This design was run with modified .lib files in place of the original ASAP7 PDK's. Gate delays, capacitances and power were changed (see the excerpt below), so these are not the results of the original ASAP7. The PDK's .lef, .gds and wire RC files are unchanged.

### src/rtl/bounce_pkg.sv
// Shared types and constants for the contact-bounce emulator.
package bounce_pkg;

  typedef enum logic {
    IDLE   = 1'b0,
    BOUNCE = 1'b1
  } state_t;

  localparam logic [15:0] LFSR_TAPS    = 16'hB400;
  localparam logic [15:0] DEFAULT_SEED = 16'hACE1;

  // One right-shifting Galois step: feedback from bit 0 into the tap positions.
  function automatic logic [15:0] lfsr_step(input logic [15:0] s);
    lfsr_step = s[0] ? ((s >> 1) ^ LFSR_TAPS) : (s >> 1);
  endfunction

endpackage

### src/rtl/bounce_generator_lfsr16.sv
// 16-bit Galois LFSR; advances only when enabled, reloads the seed on reset.
module lfsr16
  import bounce_pkg::*;
#(
  parameter logic [15:0] SEED = DEFAULT_SEED
) (
  input  logic        i_clk,
  input  logic        i_rst,
  input  logic        i_en,
  output logic [15:0] o_state
);

  // An all-zero state would lock the register up, so swap in a legal seed.
  localparam logic [15:0] SEED_SAFE = (SEED == 16'h0000) ? 16'h0001 : SEED;

  always_ff @(posedge i_clk) begin
    if (i_rst)     o_state <= SEED_SAFE;
    else if (i_en) o_state <= lfsr_step(o_state);
  end

endmodule

### src/rtl/bounce_generator.sv
// Contact-bounce emulator: walks o_out to a requested level through a
// pseudo-random glitch train with bounded run length, then settles cleanly.
module bounce_generator
  import bounce_pkg::*;
#(
  parameter int          RUN_W = 2,
  parameter int          LEN_W = 8,
  parameter logic [15:0] SEED  = DEFAULT_SEED
) (
  input  logic             i_clk,
  input  logic             i_rst,
  input  logic             i_valid,
  input  logic             i_level,
  input  logic [LEN_W-1:0] i_bounce_len,
  output logic             o_ready,
  output logic             o_busy,
  output logic             o_out,
  output logic             o_settled
);

  state_t           state, state_nx;
  logic [LEN_W-1:0] remaining, remaining_nx;
  logic [RUN_W-1:0] run, run_nx;
  logic             level, level_nx;
  logic             out_nx, settled_nx;
  logic [15:0]      lfsr;
  logic [RUN_W-1:0] run_seed;
  logic             unused_lfsr_hi;

  lfsr16 #(.SEED(SEED)) u_lfsr (
    .i_clk   (i_clk),
    .i_rst   (i_rst),
    .i_en    (state == BOUNCE),
    .o_state (lfsr)
  );

  // A zero run would never expire, so it is promoted to the shortest run.
  assign run_seed       = (lfsr[RUN_W-1:0] == '0) ? RUN_W'(1) : lfsr[RUN_W-1:0];
  assign unused_lfsr_hi = ^lfsr[15:RUN_W];

  always_comb begin
    state_nx     = state;
    remaining_nx = remaining;
    run_nx       = run;
    level_nx     = level;
    out_nx       = o_out;
    settled_nx   = 1'b0;
    case (state)
      IDLE: begin
        if (i_valid) begin
          if (i_level == o_out) begin
            settled_nx = 1'b1;
          end else if (i_bounce_len == '0) begin
            out_nx     = i_level;
            settled_nx = 1'b1;
          end else begin
            level_nx     = i_level;
            out_nx       = i_level;
            remaining_nx = i_bounce_len - LEN_W'(1);
            run_nx       = run_seed;
            state_nx     = BOUNCE;
          end
        end
      end
      BOUNCE: begin
        // Settling wins over a toggle that would land on the same edge.
        if (remaining == '0) begin
          out_nx     = level;
          settled_nx = 1'b1;
          state_nx   = IDLE;
        end else begin
          remaining_nx = remaining - LEN_W'(1);
          if (run <= RUN_W'(1)) begin
            out_nx = ~o_out;
            run_nx = run_seed;
          end else begin
            run_nx = run - RUN_W'(1);
          end
        end
      end
      default: state_nx = IDLE;
    endcase
  end

  always_ff @(posedge i_clk) begin
    if (i_rst) begin
      state     <= IDLE;
      remaining <= '0;
      run       <= '0;
      level     <= 1'b0;
      o_out     <= 1'b0;
      o_settled <= 1'b0;
    end else begin
      state     <= state_nx;
      remaining <= remaining_nx;
      run       <= run_nx;
      level     <= level_nx;
      o_out     <= out_nx;
      o_settled <= settled_nx;
    end
  end

  assign o_ready = (state == IDLE);
  assign o_busy  = (state == BOUNCE);

endmodule

### config.mk
export PLATFORM = asap7
export DESIGN_NAME = bounce_generator
export DESIGN_NICKNAME = d
export VERILOG_FILES = /design/src/rtl/bounce_pkg.sv /design/src/rtl/bounce_generator_lfsr16.sv /design/src/rtl/bounce_generator.sv
export SDC_FILE = /design/constraint.sdc
export NUM_CORES = 1
export LEC_CHECK = 0
export BC_NLDM_LIB_FILES = /design/modified/asap7sc7p5t_AO_RVT_FF_nldm_211120.lib /design/modified/asap7sc7p5t_INVBUF_RVT_FF_nldm_220122.lib /design/modified/asap7sc7p5t_OA_RVT_FF_nldm_211120.lib /design/modified/asap7sc7p5t_SIMPLE_RVT_FF_nldm_211120.lib /design/modified/asap7sc7p5t_SEQ_RVT_FF_nldm_220123.lib
export BUFFER_PORTS_ARGS = -buffer_cell BUFx2_ASAP7_75t_R
export CAP_MARGIN = 20
export CORE_MARGIN = 2
export CORE_UTILIZATION = 56
export CORNER = BC
export DETAILED_ROUTE_END_ITERATION = 12
export GPL_TIMING_DRIVEN = 1
export PLACE_DENSITY = 0.73
export SYNTH_ARGS = -nofsm -noshare
export SYNTH_HDL_FRONTEND = slang
export SYNTH_SLANG_ARGS = --single-unit
### constraint.sdc
# times in ps, capacitances in fF
create_clock -name i_clk -period 421 [get_ports i_clk]
set_clock_uncertainty 5 [all_clocks]
set_input_delay 63.15 -clock i_clk [delete_from_list [all_inputs] [get_ports i_clk]]
set_output_delay 63.15 -clock i_clk [all_outputs]
set_load 3 [all_outputs]
### asap7_excerpts/config.mk
# Excerpt of asap7/config.mk
# A value set with ?= is a default, which the design's own settings replace.
export DONT_USE_CELLS          = *x1p*_ASAP7* *xp*_ASAP7*
export DONT_USE_CELLS          += SDF* ICG*
export IO_PLACER_H             ?= M4
export IO_PLACER_V             ?= M5
export MIN_ROUTING_LAYER       ?= M2
export MIN_CLK_ROUTING_LAYER   ?= M4
export MAX_ROUTING_LAYER       ?= M7
### asap7_excerpts/tech.lef
# Excerpt of asap7/lef/asap7_tech_1x_201209.lef
LAYER M2
  TYPE ROUTING ;
  DIRECTION HORIZONTAL ;
  WIDTH 0.018 ;
  PITCH 0.045 0.036 ;
END M2
LAYER M3
  TYPE ROUTING ;
  DIRECTION VERTICAL ;
  PITCH 0.036 ;
  WIDTH 0.018 ;
END M3
LAYER M4
  TYPE ROUTING ;
  DIRECTION HORIZONTAL ;
  PITCH 0.048 ;
  WIDTH 0.024 ;
END M4
LAYER M5
  TYPE ROUTING ;
  DIRECTION VERTICAL ;
  PITCH 0.048 ;
  WIDTH 0.024 ;
END M5
LAYER M6
  TYPE ROUTING ;
  DIRECTION HORIZONTAL ;
  PITCH 0.064 ;
  WIDTH 0.032 ;
END M6
LAYER M7
  TYPE ROUTING ;
  DIRECTION VERTICAL ;
  PITCH 0.064 ;
  WIDTH 0.032 ;
  TYPE ROUTING ;
  DIRECTION VERTICAL ;
END M7
# Excerpt of asap7/lef/asap7sc7p5t_28_R_1x_220121a.lef
SITE asap7sc7p5t
  CLASS CORE ;
  SIZE 0.054 BY 0.270 ;
END asap7sc7p5t
### asap7_excerpts/setRC.tcl
# Excerpt of asap7/setRC.tcl
# Resistance in kohm and capacitance in fF, per um of wire. Final timing uses extracted values instead.
set_layer_rc -layer M2 -resistance 4.62311E-02 -capacitance 1.84542E-01
set_layer_rc -layer M3 -resistance 3.63251E-02 -capacitance 1.53955E-01
set_layer_rc -layer M4 -resistance 2.03083E-02 -capacitance 1.89434E-01
set_layer_rc -layer M5 -resistance 1.93005E-02 -capacitance 1.71593E-01
set_layer_rc -layer M6 -resistance 1.18619E-02 -capacitance 1.76146E-01
set_layer_rc -layer M7 -resistance 1.25311E-02 -capacitance 1.47030E-01
set_wire_rc -signal -resistance 3.23151E-02 -capacitance 1.73323E-01
set_wire_rc -clock -resistance 5.13971E-02 -capacitance 1.44549E-01
### asap7_excerpts/modified/cells.lib
/* modified .lib: these are not the original PDK's values */
/* An excerpt, not the whole library; the values are the modified ones that the flow read. Cells:
   for some kinds of gate, the type with the most total area after synthesis of the first run. It
   also covers part of the worst setup path after layout of the first run. Some of that path's arcs
   have their delay table, with only the index points near the path's slews and loads. The other
   tables are samples, cut to their first index points. Units and nominal conditions, the same in
   each file, are given once. Everything else is left out. */
/* /design/modified/asap7sc7p5t_AO_RVT_FF_nldm_211120.lib (modified) */
library (asap7sc7p5t_AO_RVT_FF_nldm_211120) {
  delay_model : table_lookup;
  capacitive_load_unit (1,ff);
  leakage_power_unit : "1pW";
  time_unit : "1ps";
  voltage_unit : "1V";
  nom_voltage : 0.77;
  lu_table_template (delay_template_7x7_x1) {
    variable_1 : input_net_transition;
    variable_2 : total_output_net_capacitance;
  }
  cell (AO21x1_ASAP7_75t_R) {
    area : 0.08748;
    leakage_power () {
      value : 118.922;
    }
    pin (Y) {
      direction : output;
      function : "(A1 * A2) + (B)";
      timing () {
        related_pin : "A1";
        timing_sense : positive_unate;
        timing_type : combinational;
        cell_rise (delay_template_7x7_x1) {
          index_1 ("5, 10, 20");
          index_2 ("0.72, 1.44, 2.88");
          values ( \
            "7.50636, 8.89112, 11.3714", \
            "8.04084, 9.42786, 11.9049", \
            "8.92576, 10.3382, 12.8415" \
          );
        }
      }
    }
    pin (A1) {
      direction : input;
      capacitance : 0.688209;
      rise_capacitance : 0.688209;
      fall_capacitance : 0.678873;
    }
    pin (A2) {
      direction : input;
      capacitance : 0.703932;
      rise_capacitance : 0.703932;
      fall_capacitance : 0.703741;
    }
    pin (B) {
      direction : input;
      capacitance : 0.704254;
      rise_capacitance : 0.695768;
      fall_capacitance : 0.704254;
    }
  }
}
/* /design/modified/asap7sc7p5t_INVBUF_RVT_FF_nldm_220122.lib (modified) */
library (asap7sc7p5t_INVBUF_RVT_FF_nldm_211120) {
  lu_table_template (delay_template_7x7_x1) {
    variable_1 : input_net_transition;
    variable_2 : total_output_net_capacitance;
  }
  cell (BUFx2_ASAP7_75t_R) {
    area : 0.0729;
    leakage_power () {
      value : 65.2339;
    }
    pin (Y) {
      direction : output;
      function : "A";
      timing () {
        related_pin : "A";
        timing_sense : positive_unate;
        timing_type : combinational;
        cell_rise (delay_template_7x7_x1) {
          index_1 ("80, 160");
          index_2 ("2.88, 5.76");
          values ( \
            "29.2256, 33.5964", \
            "35.7739, 40.3595" \
          );
        }
      }
    }
    pin (A) {
      direction : input;
      capacitance : 0.877104;
      rise_capacitance : 0.877104;
      fall_capacitance : 0.876593;
    }
  }
  cell (INVx1_ASAP7_75t_R) {
    area : 0.04374;
    leakage_power () {
      value : 48.5981;
    }
    pin (Y) {
      direction : output;
      function : "!A";
      timing () {
        related_pin : "A";
        timing_sense : negative_unate;
        timing_type : combinational;
        cell_rise (delay_template_7x7_x1) {
          index_1 ("5, 10, 20, 40");
          index_2 ("23.04, 46.08");
          values ( \
            "52.9621, 102.967", \
            "54.2664, 104.345", \
            "57.0652, 107.117", \
            "63.1151, 112.888" \
          );
        }
      }
    }
    pin (A) {
      direction : input;
      capacitance : 0.806785;
      rise_capacitance : 0.80674;
      fall_capacitance : 0.806785;
    }
  }
}
/* /design/modified/asap7sc7p5t_OA_RVT_FF_nldm_211120.lib (modified) */
library (asap7sc7p5t_OA_RVT_FF_nldm_211120) {
  lu_table_template (delay_template_7x7_x1) {
    variable_1 : input_net_transition;
    variable_2 : total_output_net_capacitance;
  }
  power_lut_template (power_template_7x7_x1) {
    variable_1 : input_transition_time;
    variable_2 : total_output_net_capacitance;
  }
  cell (OA211x2_ASAP7_75t_R) {
    area : 0.11664;
    leakage_power () {
      value : 125.252;
    }
    pin (Y) {
      direction : output;
      function : "(A1 * B * C) + (A2 * B * C)";
      timing () {
        related_pin : "A1";
        timing_sense : positive_unate;
        timing_type : combinational;
        cell_rise (delay_template_7x7_x1) {
          index_1 ("5, 10");
          index_2 ("1.44, 2.88");
          values ( \
            "13.7449, 15.7929", \
            "14.7529, 16.7329" \
          );
        }
      }
      internal_power () {
        related_pin : "C";
        when : "(!A1 * A2 * B)";
        rise_power (power_template_7x7_x1) {
          index_1 ("5, 10");
          index_2 ("1.44, 2.88");
          values ( \
            "0.171728, 0.176218", \
            "0.170136, 0.174473" \
          );
        }
      }
    }
    pin (A1) {
      direction : input;
      capacitance : 0.633164;
      rise_capacitance : 0.627868;
      fall_capacitance : 0.633164;
    }
    pin (A2) {
      direction : input;
      capacitance : 0.66739;
      rise_capacitance : 0.666978;
      fall_capacitance : 0.66739;
    }
    pin (B) {
      direction : input;
      capacitance : 0.51131;
      rise_capacitance : 0.51131;
      fall_capacitance : 0.50344;
    }
    pin (C) {
      direction : input;
      capacitance : 0.523295;
      rise_capacitance : 0.523295;
      fall_capacitance : 0.513796;
    }
  }
}
/* /design/modified/asap7sc7p5t_SIMPLE_RVT_FF_nldm_211120.lib (modified) */
library (asap7sc7p5t_SIMPLE_RVT_FF_nldm_250407) {
  lu_table_template (delay_template_7x7) {
    variable_1 : input_net_transition;
    variable_2 : total_output_net_capacitance;
  }
  power_lut_template (power_template_7x7) {
    variable_1 : input_transition_time;
    variable_2 : total_output_net_capacitance;
  }
  cell (AND2x2_ASAP7_75t_R) {
    area : 0.08748;
    cell_leakage_power : 84.0783;
    leakage_power () {
      value : 84.0783;
    }
    pin (Y) {
      direction : output;
      function : "(A * B)";
      timing () {
        related_pin : "A";
        timing_sense : positive_unate;
        timing_type : combinational;
        cell_rise (delay_template_7x7) {
          index_1 ("5, 10, 20");
          index_2 ("1.44, 2.88, 5.76");
          values ( \
            "8.50268, 9.9586, 12.4701", \
            "9.07021, 10.5247, 13.0329", \
            "10.0831, 11.5453, 14.0609" \
          );
        }
      }
    }
    pin (A) {
      direction : input;
      capacitance : 0.701253;
      rise_capacitance : 0.701253;
      fall_capacitance : 0.687253;
    }
    pin (B) {
      direction : input;
      capacitance : 0.715494;
      rise_capacitance : 0.714412;
      fall_capacitance : 0.715494;
    }
  }
  cell (NAND2x1_ASAP7_75t_R) {
    area : 0.08748;
    cell_leakage_power : 101.502;
    leakage_power () {
      value : 101.502;
    }
    pin (Y) {
      direction : output;
      function : "(!A) + (!B)";
      timing () {
        related_pin : "A";
        timing_sense : negative_unate;
        timing_type : combinational;
        cell_rise (delay_template_7x7) {
          index_1 ("5, 10, 20");
          index_2 ("0.72, 1.44, 2.88");
          values ( \
            "7.13454, 8.97662, 12.5574", \
            "8.64246, 10.4955, 14.1007", \
            "11.3108, 13.5156, 17.2629" \
          );
        }
      }
      internal_power () {
        related_pin : "B";
        rise_power (power_template_7x7) {
          index_1 ("5, 10, 20");
          index_2 ("0.72, 1.44, 2.88");
          values ( \
            "0.189064, 0.206708, 0.222852", \
            "0.172438, 0.187746, 0.205551", \
            "0.16656, 0.175718, 0.188003" \
          );
        }
      }
    }
    pin (A) {
      direction : input;
      capacitance : 1.30557;
      rise_capacitance : 1.30557;
      fall_capacitance : 1.26483;
    }
    pin (B) {
      direction : input;
      capacitance : 1.30747;
      rise_capacitance : 1.30552;
      fall_capacitance : 1.30747;
    }
  }
  cell (NOR2x1_ASAP7_75t_R) {
    area : 0.08748;
    cell_leakage_power : 38.0745;
    leakage_power () {
      value : 38.0745;
    }
    pin (Y) {
      direction : output;
      function : "(!A * !B)";
      timing () {
        related_pin : "A";
        timing_sense : negative_unate;
        timing_type : combinational;
        cell_rise (delay_template_7x7) {
          index_1 ("5, 10");
          index_2 ("0.72, 1.44, 2.88");
          values ( \
            "6.0407, 7.72253, 11.012", \
            "7.12574, 8.86125, 12.1671" \
          );
        }
      }
    }
    pin (A) {
      direction : input;
      capacitance : 1.62327;
      rise_capacitance : 1.5686;
      fall_capacitance : 1.62327;
    }
    pin (B) {
      direction : input;
      capacitance : 1.64524;
      rise_capacitance : 1.64524;
      fall_capacitance : 1.64232;
    }
  }
  cell (OR3x1_ASAP7_75t_R) {
    area : 0.08748;
    cell_leakage_power : 109.21;
    leakage_power () {
      value : 109.21;
    }
    pin (Y) {
      direction : output;
      function : "(A) + (B) + (C)";
      timing () {
        related_pin : "A";
        timing_sense : positive_unate;
        timing_type : combinational;
        cell_rise (delay_template_7x7) {
          index_1 ("5, 10, 20");
          index_2 ("0.72, 1.44");
          values ( \
            "6.09117, 7.36032", \
            "6.94924, 8.21999", \
            "8.1213, 9.41035" \
          );
        }
      }
    }
    pin (A) {
      direction : input;
      capacitance : 0.699454;
      rise_capacitance : 0.699454;
      fall_capacitance : 0.69814;
    }
    pin (B) {
      direction : input;
      capacitance : 0.65611;
      rise_capacitance : 0.643562;
      fall_capacitance : 0.65611;
    }
    pin (C) {
      direction : input;
      capacitance : 0.691507;
      rise_capacitance : 0.677484;
      fall_capacitance : 0.691507;
    }
  }
  cell (XNOR2x2_ASAP7_75t_R) {
    area : 0.16038;
    cell_leakage_power : 196.044;
    leakage_power () {
      value : 196.044;
    }
    pin (Y) {
      direction : output;
      function : "(A * B) + (!A * !B)";
      timing () {
        related_pin : "A";
        timing_sense : non_unate;
        timing_type : combinational;
        cell_rise (delay_template_7x7) {
          index_1 ("5, 10");
          index_2 ("1.44, 2.88");
          values ( \
            "18.8691, 20.9325", \
            "19.9205, 21.9888" \
          );
        }
      }
    }
    pin (A) {
      direction : input;
      capacitance : 1.62336;
      rise_capacitance : 1.61375;
      fall_capacitance : 1.62336;
    }
    pin (B) {
      direction : input;
      capacitance : 1.52151;
      rise_capacitance : 1.52151;
      fall_capacitance : 1.37733;
    }
  }
}
/* /design/modified/asap7sc7p5t_SEQ_RVT_FF_nldm_220123.lib (modified) */
library (asap7sc7p5t_SEQ_RVT_FF_nldm_220123) {
  lu_table_template (delay_template_7x7) {
    variable_1 : input_net_transition;
    variable_2 : total_output_net_capacitance;
  }
  power_lut_template (passive_power_template_7x1) {
    variable_1 : input_transition_time;
  }
  cell (DFFHQNx1_ASAP7_75t_R) {
    area : 0.2916;
    leakage_power () {
      value : 194.4;
    }
    pin (QN) {
      direction : output;
      function : "IQN";
      timing () {
        related_pin : "CLK";
        timing_sense : non_unate;
        timing_type : rising_edge;
        cell_fall (delay_template_7x7) {
          index_1 ("20, 40");
          index_2 ("1.44, 2.88");
          values ( \
            "25.6212, 29.3151", \
            "28.1308, 31.8239" \
          );
        }
      }
    }
    pin (CLK) {
      direction : input;
      capacitance : 0.736034;
      rise_capacitance : 0.729603;
      fall_capacitance : 0.736034;
      internal_power () {
        when : "(!D * !QN)";
        fall_power (passive_power_template_7x1) {
          index_1 ("5, 10, 20");
          values ( \
            "0.437963, 0.434428, 0.431281" \
          );
        }
      }
    }
    pin (D) {
      direction : input;
      capacitance : 0.876103;
      rise_capacitance : 0.876103;
      fall_capacitance : 0.873151;
    }
    ff (IQN,IQNN) {
      clocked_on : "CLK";
      next_state : "!D";
    }
  }
}
Results with the modified .lib:
**Cells and area after synthesis of the first run, for the excerpt's cell types**

Cells by type:

| cell | count | total area (um2) |
|---|---|---|
| DFFHQNx1 | 30 | 8.748 |
| NAND2x1 | 26 | 2.274 |
| OA211x2 | 16 | 1.866 |
| XNOR2x2 | 7 | 1.123 |
| AO21x1 | 12 | 1.050 |
| NOR2x1 | 11 | 0.962 |
| AND2x2 | 10 | 0.875 |
| OR3x1 | 8 | 0.700 |
| BUFx2 | 7 | 0.510 |
| INVx1 | 10 | 0.437 |
| other types (18) | 37 | 4.505 |
| total | 174 | 23.051 |

**Slew, load and delay along the final worst setup path of the first run**

With extracted wires. A load is pins plus wire; the timer also models wire resistance, so a delay can differ from the table's value at that load.

- Path kind: register to output
- Clock arrival at the launching flip-flop: 44.5 ps

Arc by arc:

| cell | pins | transitions | wire delay to the input (ps) | input transition (ps) | fanout | load (fF) | cell delay (ps) | output arrival (ps) |
|---|---|---|---|---|---|---|---|---|
| DFFHQNx1 | CLK->QN | rise->fall | 0.0 | 29.2 | 2 | 1.97 | 28.0 | 72.5 |
| INVx1 | A->Y | fall->rise | 0.1 | 13.2 | 23 | 23.49 | 52.7 | 125.4 |
| BUFx2 | A->Y | rise->rise | 6.4 | 127.1 | 1 | 3.24 | 33.5 | 165.3 |

- Arrival time: 165.7 ps
- Required time: 352.8 ps
- Path slack: 187.1 ps

Results with the modified .lib:
==> results of run 1 <==
## Yosys cell counts, types with 2 or more instances
library cell,number,area [um2]
NOR2x1_ASAP7_75t_R,11,0.962
OAI21x1_ASAP7_75t_R,2,0.233
OA211x2_ASAP7_75t_R,16,1.87
XOR2x2_ASAP7_75t_R,2,0.321
NAND2x1_ASAP7_75t_R,26,2.27
OR3x1_ASAP7_75t_R,8,0.700
XNOR2x2_ASAP7_75t_R,7,1.12
OR2x2_ASAP7_75t_R,3,0.262
AOI211x1_ASAP7_75t_R,3,0.525
AND2x2_ASAP7_75t_R,10,0.875
INVx1_ASAP7_75t_R,10,0.437
AND3x1_ASAP7_75t_R,4,0.350
AO21x1_ASAP7_75t_R,12,1.05
AOI21x1_ASAP7_75t_R,3,0.350
OA21x2_ASAP7_75t_R,8,0.816
NOR2x2_ASAP7_75t_R,2,0.292
BUFx2_ASAP7_75t_R,7,0.510
DFFHQNx1_ASAP7_75t_R,30,8.75
## power by group
group          switching [mW]  internal (mW)
registers              0.0244         0.0866
clock network          0.0499         0.0184
logic                  0.0926         0.0593
total                   0.167          0.164
## through the flow
step	util, %	std cells	hold WS, ps	area [um2]
5_1_grt	64.5	234	24.4	25.3
3_3_place_gp	62.8	226	23.5	24.7
3_5_place_dp	62.8	226	24.1	24.7
6_report	64.5	234	22.3	25.3
2_1_floorplan	-	174	23.0	23.1
4_1_cts	64.5	234	22.5	25.3
## logic make-up after synthesis
logic type / Yosys count
AO/OA/AOI/OAI: 46
XOR/XNOR: 10
AND/OR/NAND/NOR: 68
flip-flops: 30
buffers and inverters: 20
## final cells by class
cell class              count  area [um2]
clock buffers               6       0.539
fillers                   222        13.9
clock inverters             2       0.117
repair buffers             16        1.18
inverters                  10       0.437
well taps                  46        1.34
multi-input cells         124        12.9
flip-flops and latches     30        8.75
## state kept, by name, indices dropped and copies added, names as in the netlist
| signal | cells |
|---|---|
| o_busy | 1 |
| u_lfsr.o_state | 16 |
| remaining | 8 |
| level | 1 |
| o_out | 1 |
| o_settled | 1 |
| run | 2 |
## per-layer routing
metal  track usage [%]  wire, um  share of wire [%]
M7                   0         0                  0
M6                   0         0                  0
M5                2.19        23                6.1
M4                2.35        29                7.7
M3                7.26       165                 44
M2                9.58       157                 42
## worst reg2reg max path, stage delays in order, from the launching register on
cell and delay (ps):
DFFHQNx1_ASAP7_75t_R 28, BUFx3_ASAP7_75t_R 44, OA211x2_ASAP7_75t_R 50, AND2x4_ASAP7_75t_R 12
NOR2x2_ASAP7_75t_R 22, NAND2x1_ASAP7_75t_R 10, OA211x2_ASAP7_75t_R 19
## final timing paths
check	slack, ps	cells after the start	from	end
hold reg to reg	22	2	u_lfsr.o_state[7]	u_lfsr.o_state[6]
hold / removal	22	2	u_lfsr.o_state[7]	u_lfsr.o_state[6]
setup reg to reg	228	6	o_busy	remaining[1]
setup / recovery	187	2	o_busy	o_busy
==> summary.txt, run 1 <==
Drt
  – Average wire per cell in the routed design: around 1.6 um
  – Number of nets with antenna violations after detailed routing: 0
  – DRC viols: 0
  – Routed Wire Length: 375 um
  – Via total after detailed routing: around 1500
  – Number of search-and-repair iterations in the first detailed-routing pass: 2
  – Number of violations reported at the end of detailed-routing iteration 0: 58
  – Vias per std cell: 6.35

Setup path
  – Number of buffers and inverters on the critical path: 2
  – CP Max Fanout: 23
  – Critical path, cell by cell: INVx1, BUFx2
  – Launching element type of the critical path: register
  – Crit path capture type: primary output
  – Worst setup path category: reg -> out
  – Required time worst endpoint: 353 ps
  – Biggest cell delay along the critical path: 53 ps
  – Cell family with the largest share of critical-path delay: buffers and inverters
  – Slowest-stage cell, CP: INVx1_ASAP7_75t_R
  – CP Data Arrival Time: 166 ps

Clocking
  – TritonCTS clock tree: built
  – Inserted Clock Buffers: 5
  – Htree depth: 2
  – Post-CTS setup repair buffer count: 0
  – Clock net sink count: 30
  – Clk pin slew, worst setup/hold paths: 29 ps
  – Hold-fix buffer count after cts: 0
  – Root buf cell: BUFx2_ASAP7_75t_R
  – Worst-skew pair later-pin latency: ~45 ps
  – Post-CTS Resized: 0
  – Largest buffer count on any clock path: 2

Global routing
  – Maximum number of pins on one net before global-route repair: 39
  – Number of global-route vias before repair: roughly 1400
  – First-pass GRT wire length: 620 um
  – Gr usage total: about 4.3%
  – Remaining global-route overflow: 0

Die
  – Core Area: 39.2 um2
  – FP Rows: 23
  – I/O pin total: 16
  – DIE AREA: approximately 110 um2
  – Die span in y: 10.4 um
  – Starting density of the core: 58.8%
  – Die width: 10.4 um

Flow run
  – Maximum capacitance violations: 0

Synthesis
  – Synthesized area per cell: 0.132 um2
  – Post-synthesis async set-or-reset flop share: 0%
  – Largest family of logic cells by synthesized area: simple AND/OR/NAND/NOR gates
  – Synthesized cell area: 23.1 um2
  – Synthesized netlist cell count: around 170
  – Xor/xnor cell area share of the yosys netlist: between 7 and 8%
  – Yosys reg bits: 30
  – Sequential element share of the synthesized area: 38.0%
  – Total of warnings raised by yosys: 1
  – Adder-Cell Fraction of Synth Area: 0%
  – Share of synthesized cell area in and, or, nand and nor gates: 26.9%
  – Synth Flop Type: DFFHQNx1_ASAP7_75t_R
  – Compound-Gate Fraction of Synth Area: 22.2%
  – Post-synth net total: roughly 190
  – Number of distinct standard cells referenced by the synthesized netlist: 28

STA
  – Setup repair after global routing missed its margin: no
  – Max Transition Viols Final: 0
  – Final period utilization: between 50% and 60%
  – Worst slew pin tran: 127 ps
  – Final Setup Violations: 0
  – Minimum clock period: 234 ps
  – Final Hold Viols: 0
  – Final critical-path setup slack: around 190 ps
  – Tightest slew margin relative to the limit: 60.2%
  – Sum Neg Setup Slack: 0 ps
  – Upper clock frequency limit: between 4000 and 5000 MHz

Place
  – DP Worst Slack: 225 ps
  – I/O Buffers: 15
  – Final RePlAce weighted congestion: 0.494
  – Post-DP HPWL: approximately 270 um

Pwr
  – Worst vdd rail ir drop: 0.00384 V
  – Static leakage: around 19 nW
  – Power density over cell area: 13100 nW/um2
  – Post-layout power: 331 uW

Final layout
  – Layout-stage area growth over the synthesis result: 9.80%
  – Most frequent cells in the layout: 30 x DFFHQNx1_ASAP7_75t_R, 26 x NAND2x1_ASAP7_75t_R, 20 x BUFx2_ASAP7_75t_R
  – Antenna diodes: 0
  – Number of nets in the layout: 199
  – Commonest non-fill, non-tap cell in the layout: DFFHQNx1_ASAP7_75t_R
  – Fraction of final layout cells with drive strength greater than 1: 38.8%

Min path
  – Class of the worst hold path: reg -> reg

Run status
  – Outcome: finished clean
Power figures use the tool's default switching activity.
==> inputs of run 2 (changes only) <==
--- a/config.mk
+++ b/config.mk
@@ -5,11 +5,12 @@
 export SDC_FILE = /design/constraint.sdc
 export NUM_CORES = 1
 export LEC_CHECK = 0
+export ABC_AREA = 1
 export BC_NLDM_LIB_FILES = /design/modified/asap7sc7p5t_AO_RVT_FF_nldm_211120.lib /design/modified/asap7sc7p5t_INVBUF_RVT_FF_nldm_220122.lib /design/modified/asap7sc7p5t_OA_RVT_FF_nldm_211120.lib /design/modified/asap7sc7p5t_SIMPLE_RVT_FF_nldm_211120.lib /design/modified/asap7sc7p5t_SEQ_RVT_FF_nldm_220123.lib
 export BUFFER_PORTS_ARGS = -buffer_cell BUFx2_ASAP7_75t_R
 export CAP_MARGIN = 20
 export CORE_MARGIN = 2
-export CORE_UTILIZATION = 56
+export CORE_UTILIZATION = 53
 export CORNER = BC
 export DETAILED_ROUTE_END_ITERATION = 12
 export GPL_TIMING_DRIVEN = 1
==> constraint.sdc (replaced) <==
# times in ps, capacitances in fF
create_clock -name i_clk -period 205 [get_ports i_clk]
set_clock_uncertainty 5 [all_clocks]
set_input_delay 30.75 -clock i_clk [delete_from_list [all_inputs] [get_ports i_clk]]
set_output_delay 30.75 -clock i_clk [all_outputs]
set_load 3 [all_outputs]
Results with the modified .lib:
==> run 2 against run 1 <==
  * Synthesized area increased by 1.7%
  * Worst hold slack lost 20 ps
  * Cell area is 2.6% higher
  * Clock-buffer cell count unchanged
  * Sequential share of layout area down 0.89 points
  * Worst setup slack lost 160 ps
  * Sequential power grew 71%
  * Via count is 4.0% higher
  * Register-to-register slack lost 190 ps
  * Routed wire length grew 3.2%
  * Critical endpoint is now o_ready
  * Largest power group unchanged
==> summary.txt, run 2 <==
Run status
  – Outcome: finished clean (unchanged)

Clocking
  – Post-CTS Resized: 0 (unchanged)
  – Largest buffer count on any clock path: 2 (unchanged)
  – Clock net sink count: 30 (unchanged)
  – Htree depth: 2 (unchanged)
  – Clk pin slew, worst setup/hold paths: 29 ps (about the same)
  – Inserted Clock Buffers: 5 (unchanged)
  – Post-CTS setup repair buffer count: 0 (unchanged)
  – Root buf cell: BUFx2_ASAP7_75t_R (unchanged)
  – Worst-skew pair later-pin latency: 44 ps (was 45 ps)
  – Hold-fix buffer count after cts: 0 (unchanged)
  – TritonCTS clock tree: built (unchanged)

Drt
  – Number of violations reported at the end of detailed-routing iteration 0: 84 (was 58)
  – Routed Wire Length: 387 um (was 375 um)
  – Number of nets with antenna violations after detailed routing: 0 (unchanged)
  – Average wire per cell in the routed design: 1.56 um (was 1.60 um)
  – Vias per std cell: 6.23 (was 6.35)
  – Via total after detailed routing: 1544 (was 1485)
  – DRC viols: 0 (unchanged)
  – Number of search-and-repair iterations in the first detailed-routing pass: 3 (was 2)

Setup path
  – Worst r2r src: o_busy (unchanged)
  – Worst setup path category: reg -> out (unchanged)
  – Number of cells on the worst reg-to-reg path: 6 (unchanged)
  – CP Max Fanout: 26 (was 23)
  – Worst flop-to-flop path endpoint: remaining[7] (was remaining[1])
  – Crit path capture type: primary output (unchanged)
  – Required time worst endpoint: 169 ps (was 353 ps)
  – R2R Setup Slk: 40 ps (was 228 ps)
  – Launching element type of the critical path: register (unchanged)
  – CP Data Arrival Time: 143 ps (was 166 ps)

Global routing
  – Maximum number of pins on one net before global-route repair: 33 (was 39)
  – GRT M3 Usage: 8.69% (was 7.26%)
  – Number of global-route vias before repair: 1509 (was 1393)
  – M2 demand-to-capacity share in global routing: 10.1% (was 9.58%)
  – M4 global-route usage: 1.86% (was 2.35%)
  – Gr usage total: 4.59% (was 4.32%)
  – Routing layer with the top usage in global route: M2 (unchanged)
  – Remaining global-route overflow: 0 (unchanged)
  – First-pass GRT wire length: 684 um (was 620 um)

Place
  – I/O Buffers: 15 (unchanged)
  – Final RePlAce weighted congestion: 0.553 (was 0.494)
  – Post-DP HPWL: 289 um (was 269 um)

Pwr
  – Fraction of power spent switching nets: 49.9% (was 50.4%)
  – Static leakage: 17.6 nW (was 19.3 nW)
  – Switching power summed over all nets: 269 uW (was 167 uW)
  – Power density over cell area: 20700 nW/um2 (was 13100 nW/um2)
  – Share of total power in combinational logic: 38.6% (was 45.9%)
  – Worst vdd rail ir drop: 0.00475 V (was 0.00384 V)
  – Internal cell power: 270 uW (was 164 uW)
  – Clk pwr share: 26.3% (was 20.6%)
  – Power share of the sequential group: 35.2% (was 33.5%)

STA
  – Tightest slew margin relative to the limit: 76.5% (was 60.2%)
  – Setup repair after global routing missed its margin: no (unchanged)
  – Upper clock frequency limit: 5580 MHz
  – Final period utilization: 87.4%
  – Sum Neg Setup Slack: 0 ps (unchanged)
  – Worst slew pin tran: 75.1 ps (was 127 ps)
  – Max Transition Viols Final: 0 (unchanged)
  – Final Hold Viols: 0 (unchanged)
  – Minimum clock period: between 150 and 200 ps
  – Worst hold margin: 2.74 ps (was 22.3 ps)
  – Final Setup Violations: 0 (unchanged)

Min path
  – Hold Crit Endpoint: o_out (was u_lfsr.o_state[6])
  – Class of the worst hold path: in -> reg (was reg -> reg)
  – Worst hold stages: 5 (was 2)
  – Worst Hold Launch: i_valid (was u_lfsr.o_state[7])

Synthesis
  – Synth top area share: 37.3% (was 38.0%)
  – Post-synthesis async set-or-reset flop share: 0% (unchanged)
  – Total of warnings raised by yosys: 1 (unchanged)
  – Synthesized area per cell: 0.129 um2 (was 0.132 um2)
  – Largest cells by area after synthesis: DFFHQNx1_ASAP7_75t_R 37%, AOI21x1_ASAP7_75t_R 15%, AO21x1_ASAP7_75t_R 13% (was DFFHQNx1_ASAP7_75t_R 38%, NAND2x1_ASAP7_75t_R 9.9%, OA211x2_ASAP7_75t_R 8.1%)
  – Most instantiated cells after synthesis: 35 x AO21x1_ASAP7_75t_R, 30 x AOI21x1_ASAP7_75t_R, 30 x DFFHQNx1_ASAP7_75t_R, 19 x INVx1_ASAP7_75t_R, 17 x AND2x2_ASAP7_75t_R (was 30 x DFFHQNx1_ASAP7_75t_R, 26 x NAND2x1_ASAP7_75t_R, 16 x OA211x2_ASAP7_75t_R, 12 x AO21x1_ASAP7_75t_R, 11 x NOR2x1_ASAP7_75t_R)
  – Cell type contributing the most total cell area after synthesis: DFFHQNx1_ASAP7_75t_R (unchanged)
  – Post-synth net total: 194 (was 186)
  – Sequential element share of the synthesized area: 37.3% (was 38.0%)
  – Yosys reg bits: 30 (unchanged)
  – Synthesized cell area: 23.4 um2 (was 23.1 um2)
  – Most frequent cell after synthesis: AO21x1_ASAP7_75t_R (was DFFHQNx1_ASAP7_75t_R)
  – Synth Flop Type: DFFHQNx1_ASAP7_75t_R (unchanged)
  – Synthesized netlist cell count: 182 (was 174)
  – Number of distinct standard cells referenced by the synthesized netlist: 21 (was 28)

Final layout
  – Largest reg by FF count: u_lfsr.o_state (unchanged)
  – Layout-stage area growth over the synthesis result: 10.8% (was 9.80%)
  – Largest register FFs: 16 (unchanged)
  – Fill count: 240 (was 222)
  – Commonest non-fill, non-tap cell in the layout: AO21x1_ASAP7_75t_R (was DFFHQNx1_ASAP7_75t_R)
  – Registers with the most flip-flops: u_lfsr.o_state x16, remaining x8, run x2 (unchanged)
  – Number of nets in the layout: 211 (was 199)
  – Fraction of final layout cells with drive strength greater than 1: 29.0% (was 38.8%)
  – Antenna diodes: 0 (unchanged)
  – Most frequent cells in the layout: 35 x AO21x1_ASAP7_75t_R, 30 x AOI21x1_ASAP7_75t_R, 30 x DFFHQNx1_ASAP7_75t_R (was 30 x DFFHQNx1_ASAP7_75t_R, 26 x NAND2x1_ASAP7_75t_R, 20 x BUFx2_ASAP7_75t_R)

Die
  – DIE AREA: 113 um2 (was 108 um2)
  – I/O pin total: 16 (unchanged)
  – FP Rows: 24 (was 23)
  – Die span in y: 10.7 um (was 10.4 um)
  – Starting density of the core: 54.9% (was 58.8%)
  – Core Area: 42.7 um2 (was 39.2 um2)
  – Die width: 10.7 um (was 10.4 um)

Flow run
  – Maximum capacitance violations: 0 (unchanged)
run 2: changes by cell type after synthesis, sizes merged, moves of 6 or more:
cell and change:
OA211 -16, XNOR2 -7, NOR2 -6, AND2 +6
NAND2 -21, AOI21 +27, OR3 -8, AO21 +23
OAI21 +6, INV +10
run 2: layout make-up:
type | instances | area (um2) | share of cell area (%)
clock buffer | 6 | 0.539 | 2.08
clock inverter | 2 | 0.117 | 0.449
inverter | 20 | 0.919 | 3.54
multi-input combinational | 124 | 12.8 | 49.4
sequential | 30 | 8.75 | 33.7
tap | 48 | 1.40 | 5.39
timing repair buffer | 18 | 1.41 | 5.44
run 2: power groups by stage:
stage / Sequential (mW) / Clock [mW] / Combinational (mW)
floorplan: 0.195 / 0 / 0.189
global placement: 0.194 / 0 / 0.201
detailed placement: 0.195 / 0 / 0.207
CTS: 0.190 / 0.143 / 0.208
global route: 0.192 / 0.151 / 0.218
finish: 0.190 / 0.142 / 0.208
run 2: worst max-delay path, cell delays in order, from the launching register on:
cell and delay [ps]:
DFFHQNx1_ASAP7_75t_R 34, BUFx3_ASAP7_75t_R 37, BUFx2_ASAP7_75t_R 27
run 2: stage by stage:
stage / cell area (um2) / power [mW] / worst slack, ps / util, % / instances
after floorplan: 23.4 / 0.384 / 63.6 / - / 182
after global placement: 25.2 / 0.396 / 35.1 / 59.0 / 239
after detailed placement: 25.3 / 0.402 / 40.8 / 59.3 / 240
after CTS: 26.0 / 0.541 / 23.3 / 60.9 / 248
after global routing: 26.0 / 0.561 / 18.0 / 60.9 / 248
final: 26.0 / 0.539 / 25.9 / 60.9 / 248
run 2: logic make-up after synthesis:
| logic type | Yosys count | synth area share [%] |
|---|---|---|
| flops | 30 | 37.3 |
| buf+inv | 28 | 7.90 |
| simple gates | 36 | 13.6 |
| xor+xnor | 5 | 3.42 |
| compound gates | 83 | 37.8 |
run 2: worst max-delay path by stage:
stage                       from      endpoint  slack [ps]
final                     o_busy       o_ready          26
after floorplan           o_busy  remaining[2]          64
after global placement    o_busy  remaining[0]          35
after CTS                 o_busy       o_ready          23
after global routing      o_busy       o_ready          18
after detailed placement  o_busy  remaining[7]          41
run 2: layer usage:
layer / routed length [um] / part of all wire [%]
M2: 160 / 41
M3: 185 / 48
M4: 28 / 7.2
M5: 12 / 3.1
M6: 0 / 0
M7: 0 / 0
==> inputs of run 3 (changes only) <==
--- a/config.mk
+++ b/config.mk
@@ -7,8 +7,9 @@
 export LEC_CHECK = 0
 export ABC_AREA = 1
 export BC_NLDM_LIB_FILES = /design/modified/asap7sc7p5t_AO_RVT_FF_nldm_211120.lib /design/modified/asap7sc7p5t_INVBUF_RVT_FF_nldm_220122.lib /design/modified/asap7sc7p5t_OA_RVT_FF_nldm_211120.lib /design/modified/asap7sc7p5t_SIMPLE_RVT_FF_nldm_211120.lib /design/modified/asap7sc7p5t_SEQ_RVT_FF_nldm_220123.lib
-export BUFFER_PORTS_ARGS = -buffer_cell BUFx2_ASAP7_75t_R
+export BUFFER_PORTS_ARGS = -buffer_cell BUFx4_ASAP7_75t_R
 export CAP_MARGIN = 20
+export CORE_ASPECT_RATIO = 0.8
 export CORE_MARGIN = 2
 export CORE_UTILIZATION = 53
 export CORNER = BC
Results with the modified .lib:
==> run 3 against run 2 <==
  * Worst hold slack gained 3.8 ps
  * Power grew 0.51%
  * Utilization grew 2.2 points
  * Non-clock buffer count is the same
  * Largest power group unchanged
==> summary.txt, run 3 (synthesis gave the netlist of run 2 again) <==
Run status
  – Outcome: finished clean (unchanged)

Min path
  – Hold Crit Endpoint: o_out (unchanged)
  – Worst Hold Launch: i_rst (was i_valid)
  – Class of the worst hold path: in -> reg (unchanged)
  – Worst hold stages: 2 (was 5)

Setup path
  – Slowest-stage cell, CP: DFFHQNx1_ASAP7_75t_R (was BUFx3_ASAP7_75t_R)
  – Number of buffers and inverters on the critical path: 2 (unchanged)
  – Required time worst endpoint: 169 ps (about the same)
  – Number of cells on the worst reg-to-reg path: 6 (unchanged)
  – Worst flop-to-flop path endpoint: run[1] (was remaining[7])
  – Worst setup path category: reg -> out (unchanged)
  – Worst r2r src: o_busy (unchanged)
  – CP Data Arrival Time: 142 ps (was 143 ps)
  – CP Max Fanout: 17 (was 26)
  – R2R Setup Slk: 53 ps (was 40 ps)
  – Cell family with the largest share of critical-path delay: buffers and inverters (unchanged)
  – Launching element type of the critical path: register (unchanged)
  – Biggest cell delay along the critical path: 44 ps (was 37 ps)
  – Critical path, cell by cell: INVx4, BUFx4 (was BUFx3, BUFx2)
  – Crit path capture type: primary output (unchanged)

Drt
  – Routed Wire Length: 384 um (was 387 um)
  – Vias per std cell: 6.39 (was 6.23)
  – Number of nets with antenna violations after detailed routing: 0 (unchanged)
  – Via total after detailed routing: 1546 (was 1544)
  – Average wire per cell in the routed design: 1.59 um (was 1.56 um)
  – DRC viols: 0 (unchanged)
  – Number of violations reported at the end of detailed-routing iteration 0: 27 (was 84)
  – Number of search-and-repair iterations in the first detailed-routing pass: 2 (was 3)

STA
  – Max Transition Viols Final: 0 (unchanged)
  – Final critical-path setup slack: 27.0 ps (was 25.9 ps)
  – Tightest slew margin relative to the limit: 75.1% (was 76.5%)
  – Final Setup Violations: 0 (unchanged)
  – Worst slew pin tran: 79.6 ps (was 75.1 ps)
  – Final period utilization: 86.8% (was 87.4%)
  – Sum Neg Setup Slack: 0 ps (unchanged)
  – Upper clock frequency limit: 5620 MHz (was 5580 MHz)
  – Minimum clock period: 178 ps (was 179 ps)
  – Setup repair after global routing missed its margin: no (unchanged)
  – Final Hold Viols: 0 (unchanged)

Final layout
  – Antenna diodes: 0 (unchanged)
  – Share of the core filled with cells in the final layout: 63.0% (was 60.9%)
  – Area of the multi-input gates: 12.8 um2 (unchanged)
  – Commonest non-fill, non-tap cell in the layout: AO21x1_ASAP7_75t_R (unchanged)
  – Layout-stage area growth over the synthesis result: 11.9% (was 10.8%)
  – Fraction of final layout cells with drive strength greater than 1: 29.0% (unchanged)
  – Combined flip-flop and latch cell area: 8.75 um2 (unchanged)
  – Fill count: 227 (was 240)
  – Largest reg by FF count: u_lfsr.o_state (unchanged)
  – Number of nets in the layout: 211 (unchanged)
  – Largest register FFs: 16 (unchanged)
  – Registers with the most flip-flops: u_lfsr.o_state x16, remaining x8, run x2 (unchanged)
  – Most frequent cells in the layout: 35 x AO21x1_ASAP7_75t_R, 30 x AOI21x1_ASAP7_75t_R, 30 x DFFHQNx1_ASAP7_75t_R (unchanged)
  – Final Instance Area: 26.2 um2 (was 26.0 um2)

Clocking
  – Hold-fix buffer count after cts: 0 (unchanged)
  – Clk pin slew, worst setup/hold paths: 28 ps (was 29 ps)
  – Post-CTS setup repair buffer count: 0 (unchanged)
  – Root buf cell: BUFx2_ASAP7_75t_R (unchanged)
  – Htree depth: 2 (unchanged)
  – Inserted Clock Buffers: 5 (unchanged)
  – Post-CTS Resized: 0 (unchanged)
  – Worst-skew pair later-pin latency: 44 ps (about the same)
  – TritonCTS clock tree: built (unchanged)
  – Largest buffer count on any clock path: 2 (unchanged)
  – Clock net sink count: 30 (unchanged)

Place
  – DP Worst Slack: 53.0 ps (was 40.8 ps)
  – Final RePlAce weighted congestion: 0.554 (was 0.553)
  – I/O Buffers: 15 (unchanged)
  – Standard cell area after detailed placement: 25.6 um2 (was 25.3 um2)
  – Post-DP HPWL: 295 um (was 289 um)

Pwr
  – Power density over cell area: 20600 nW/um2 (was 20700 nW/um2)
  – Worst vdd rail ir drop: 0.00565 V (was 0.00475 V)
  – Static leakage: 18.0 nW (was 17.6 nW)
  – Post-layout power: 542 uW (was 539 uW)

Die
  – DIE AREA: 114 um2 (was 113 um2)
  – Core Area: 41.6 um2 (was 42.7 um2)
  – Starting density of the core: 56.3% (was 54.9%)
  – Die span in y: 9.95 um (was 10.7 um)
  – FP Rows: 21 (was 24)
  – I/O pin total: 16 (unchanged)
  – Die width: 11.4 um (was 10.7 um)

Global routing
  – First-pass GRT wire length: 658 um (was 684 um)
  – GRT M3 Usage: 7.44% (was 8.69%)
  – Routing layer with the top usage in global route: M2 (unchanged)
  – Remaining global-route overflow: 0 (unchanged)
  – Gr usage total: 4.33% (was 4.59%)
  – Maximum number of pins on one net before global-route repair: 22 (was 33)
  – M2 demand-to-capacity share in global routing: 10.2% (was 10.1%)
  – Number of global-route vias before repair: 1471 (was 1509)
  – M4 global-route usage: 1.59% (was 1.86%)

Flow run
  – Maximum capacitance violations: 0 (unchanged)
## run 3: changes by cell type in the layout (fill, tap and decap cells not counted)
cell,before,now
BUFx2_ASAP7_75t_R,20,5
BUFx4_ASAP7_75t_R,0,15
## run 3: power breakdown
group / total (mW) / internal (mW) / leakage [nW] / switching, mW
logic: 0.210 / 0.0740 / 11.7 / 0.136
registers: 0.192 / 0.162 / 5.96 / 0.0297
clock network: 0.140 / 0.0378 / 0.374 / 0.102
## run 3: how the worst max path moves through the flow
| stage | startpoint | slack (ps) | cells past startpoint | end |
|---|---|---|---|---|
| after floorplan | o_busy | 64 | 6 | remaining[2] |
| after global placement | i_level | 40 | 6 | remaining[0] |
| after detailed placement | o_busy | 53 | 6 | remaining[6] |
| after CTS | o_busy | 27 | 2 | o_busy |
| after global routing | o_busy | 20 | 2 | o_busy |
| final | o_busy | 27 | 2 | o_busy |
## run 3: layout make-up
| cell class | count | area share, % |
|---|---|---|
| inverter | 20 | 3.50 |
| tap | 42 | 4.67 |
| multi-input combinational | 124 | 48.9 |
| sequential | 30 | 33.3 |
| clock inverter | 2 | 0.444 |
| clock buffer | 6 | 2.06 |
| timing repair buffer | 18 | 7.06 |
## run 3: worst reg2reg max path, stage by stage, from the launching register on
cell                  delay (ps)
DFFHQNx1_ASAP7_75t_R          44
INVx4_ASAP7_75t_R             23
AOI211x1_ASAP7_75t_R          19
AOI21x1_ASAP7_75t_R           15
BUFx6f_ASAP7_75t_R            22
AO21x1_ASAP7_75t_R            14
AOI21x1_ASAP7_75t_R            5
## run 3: layer usage
metal	wire, um	vias up	share of wire (%)
M1	-	644	-
M2	174	830	45
M3	166	55	43
M4	19	17	4.9
M5	23	0	6.0
M6	0	0	0
M7	0	-	0
## run 3: through the flow
stage                     hold slack, ps  cells
after floorplan                     16.6    182
after global placement              16.9    233
after detailed placement            17.3    234
after CTS                           6.77    242
after global routing                5.40    242
final                               6.56    242
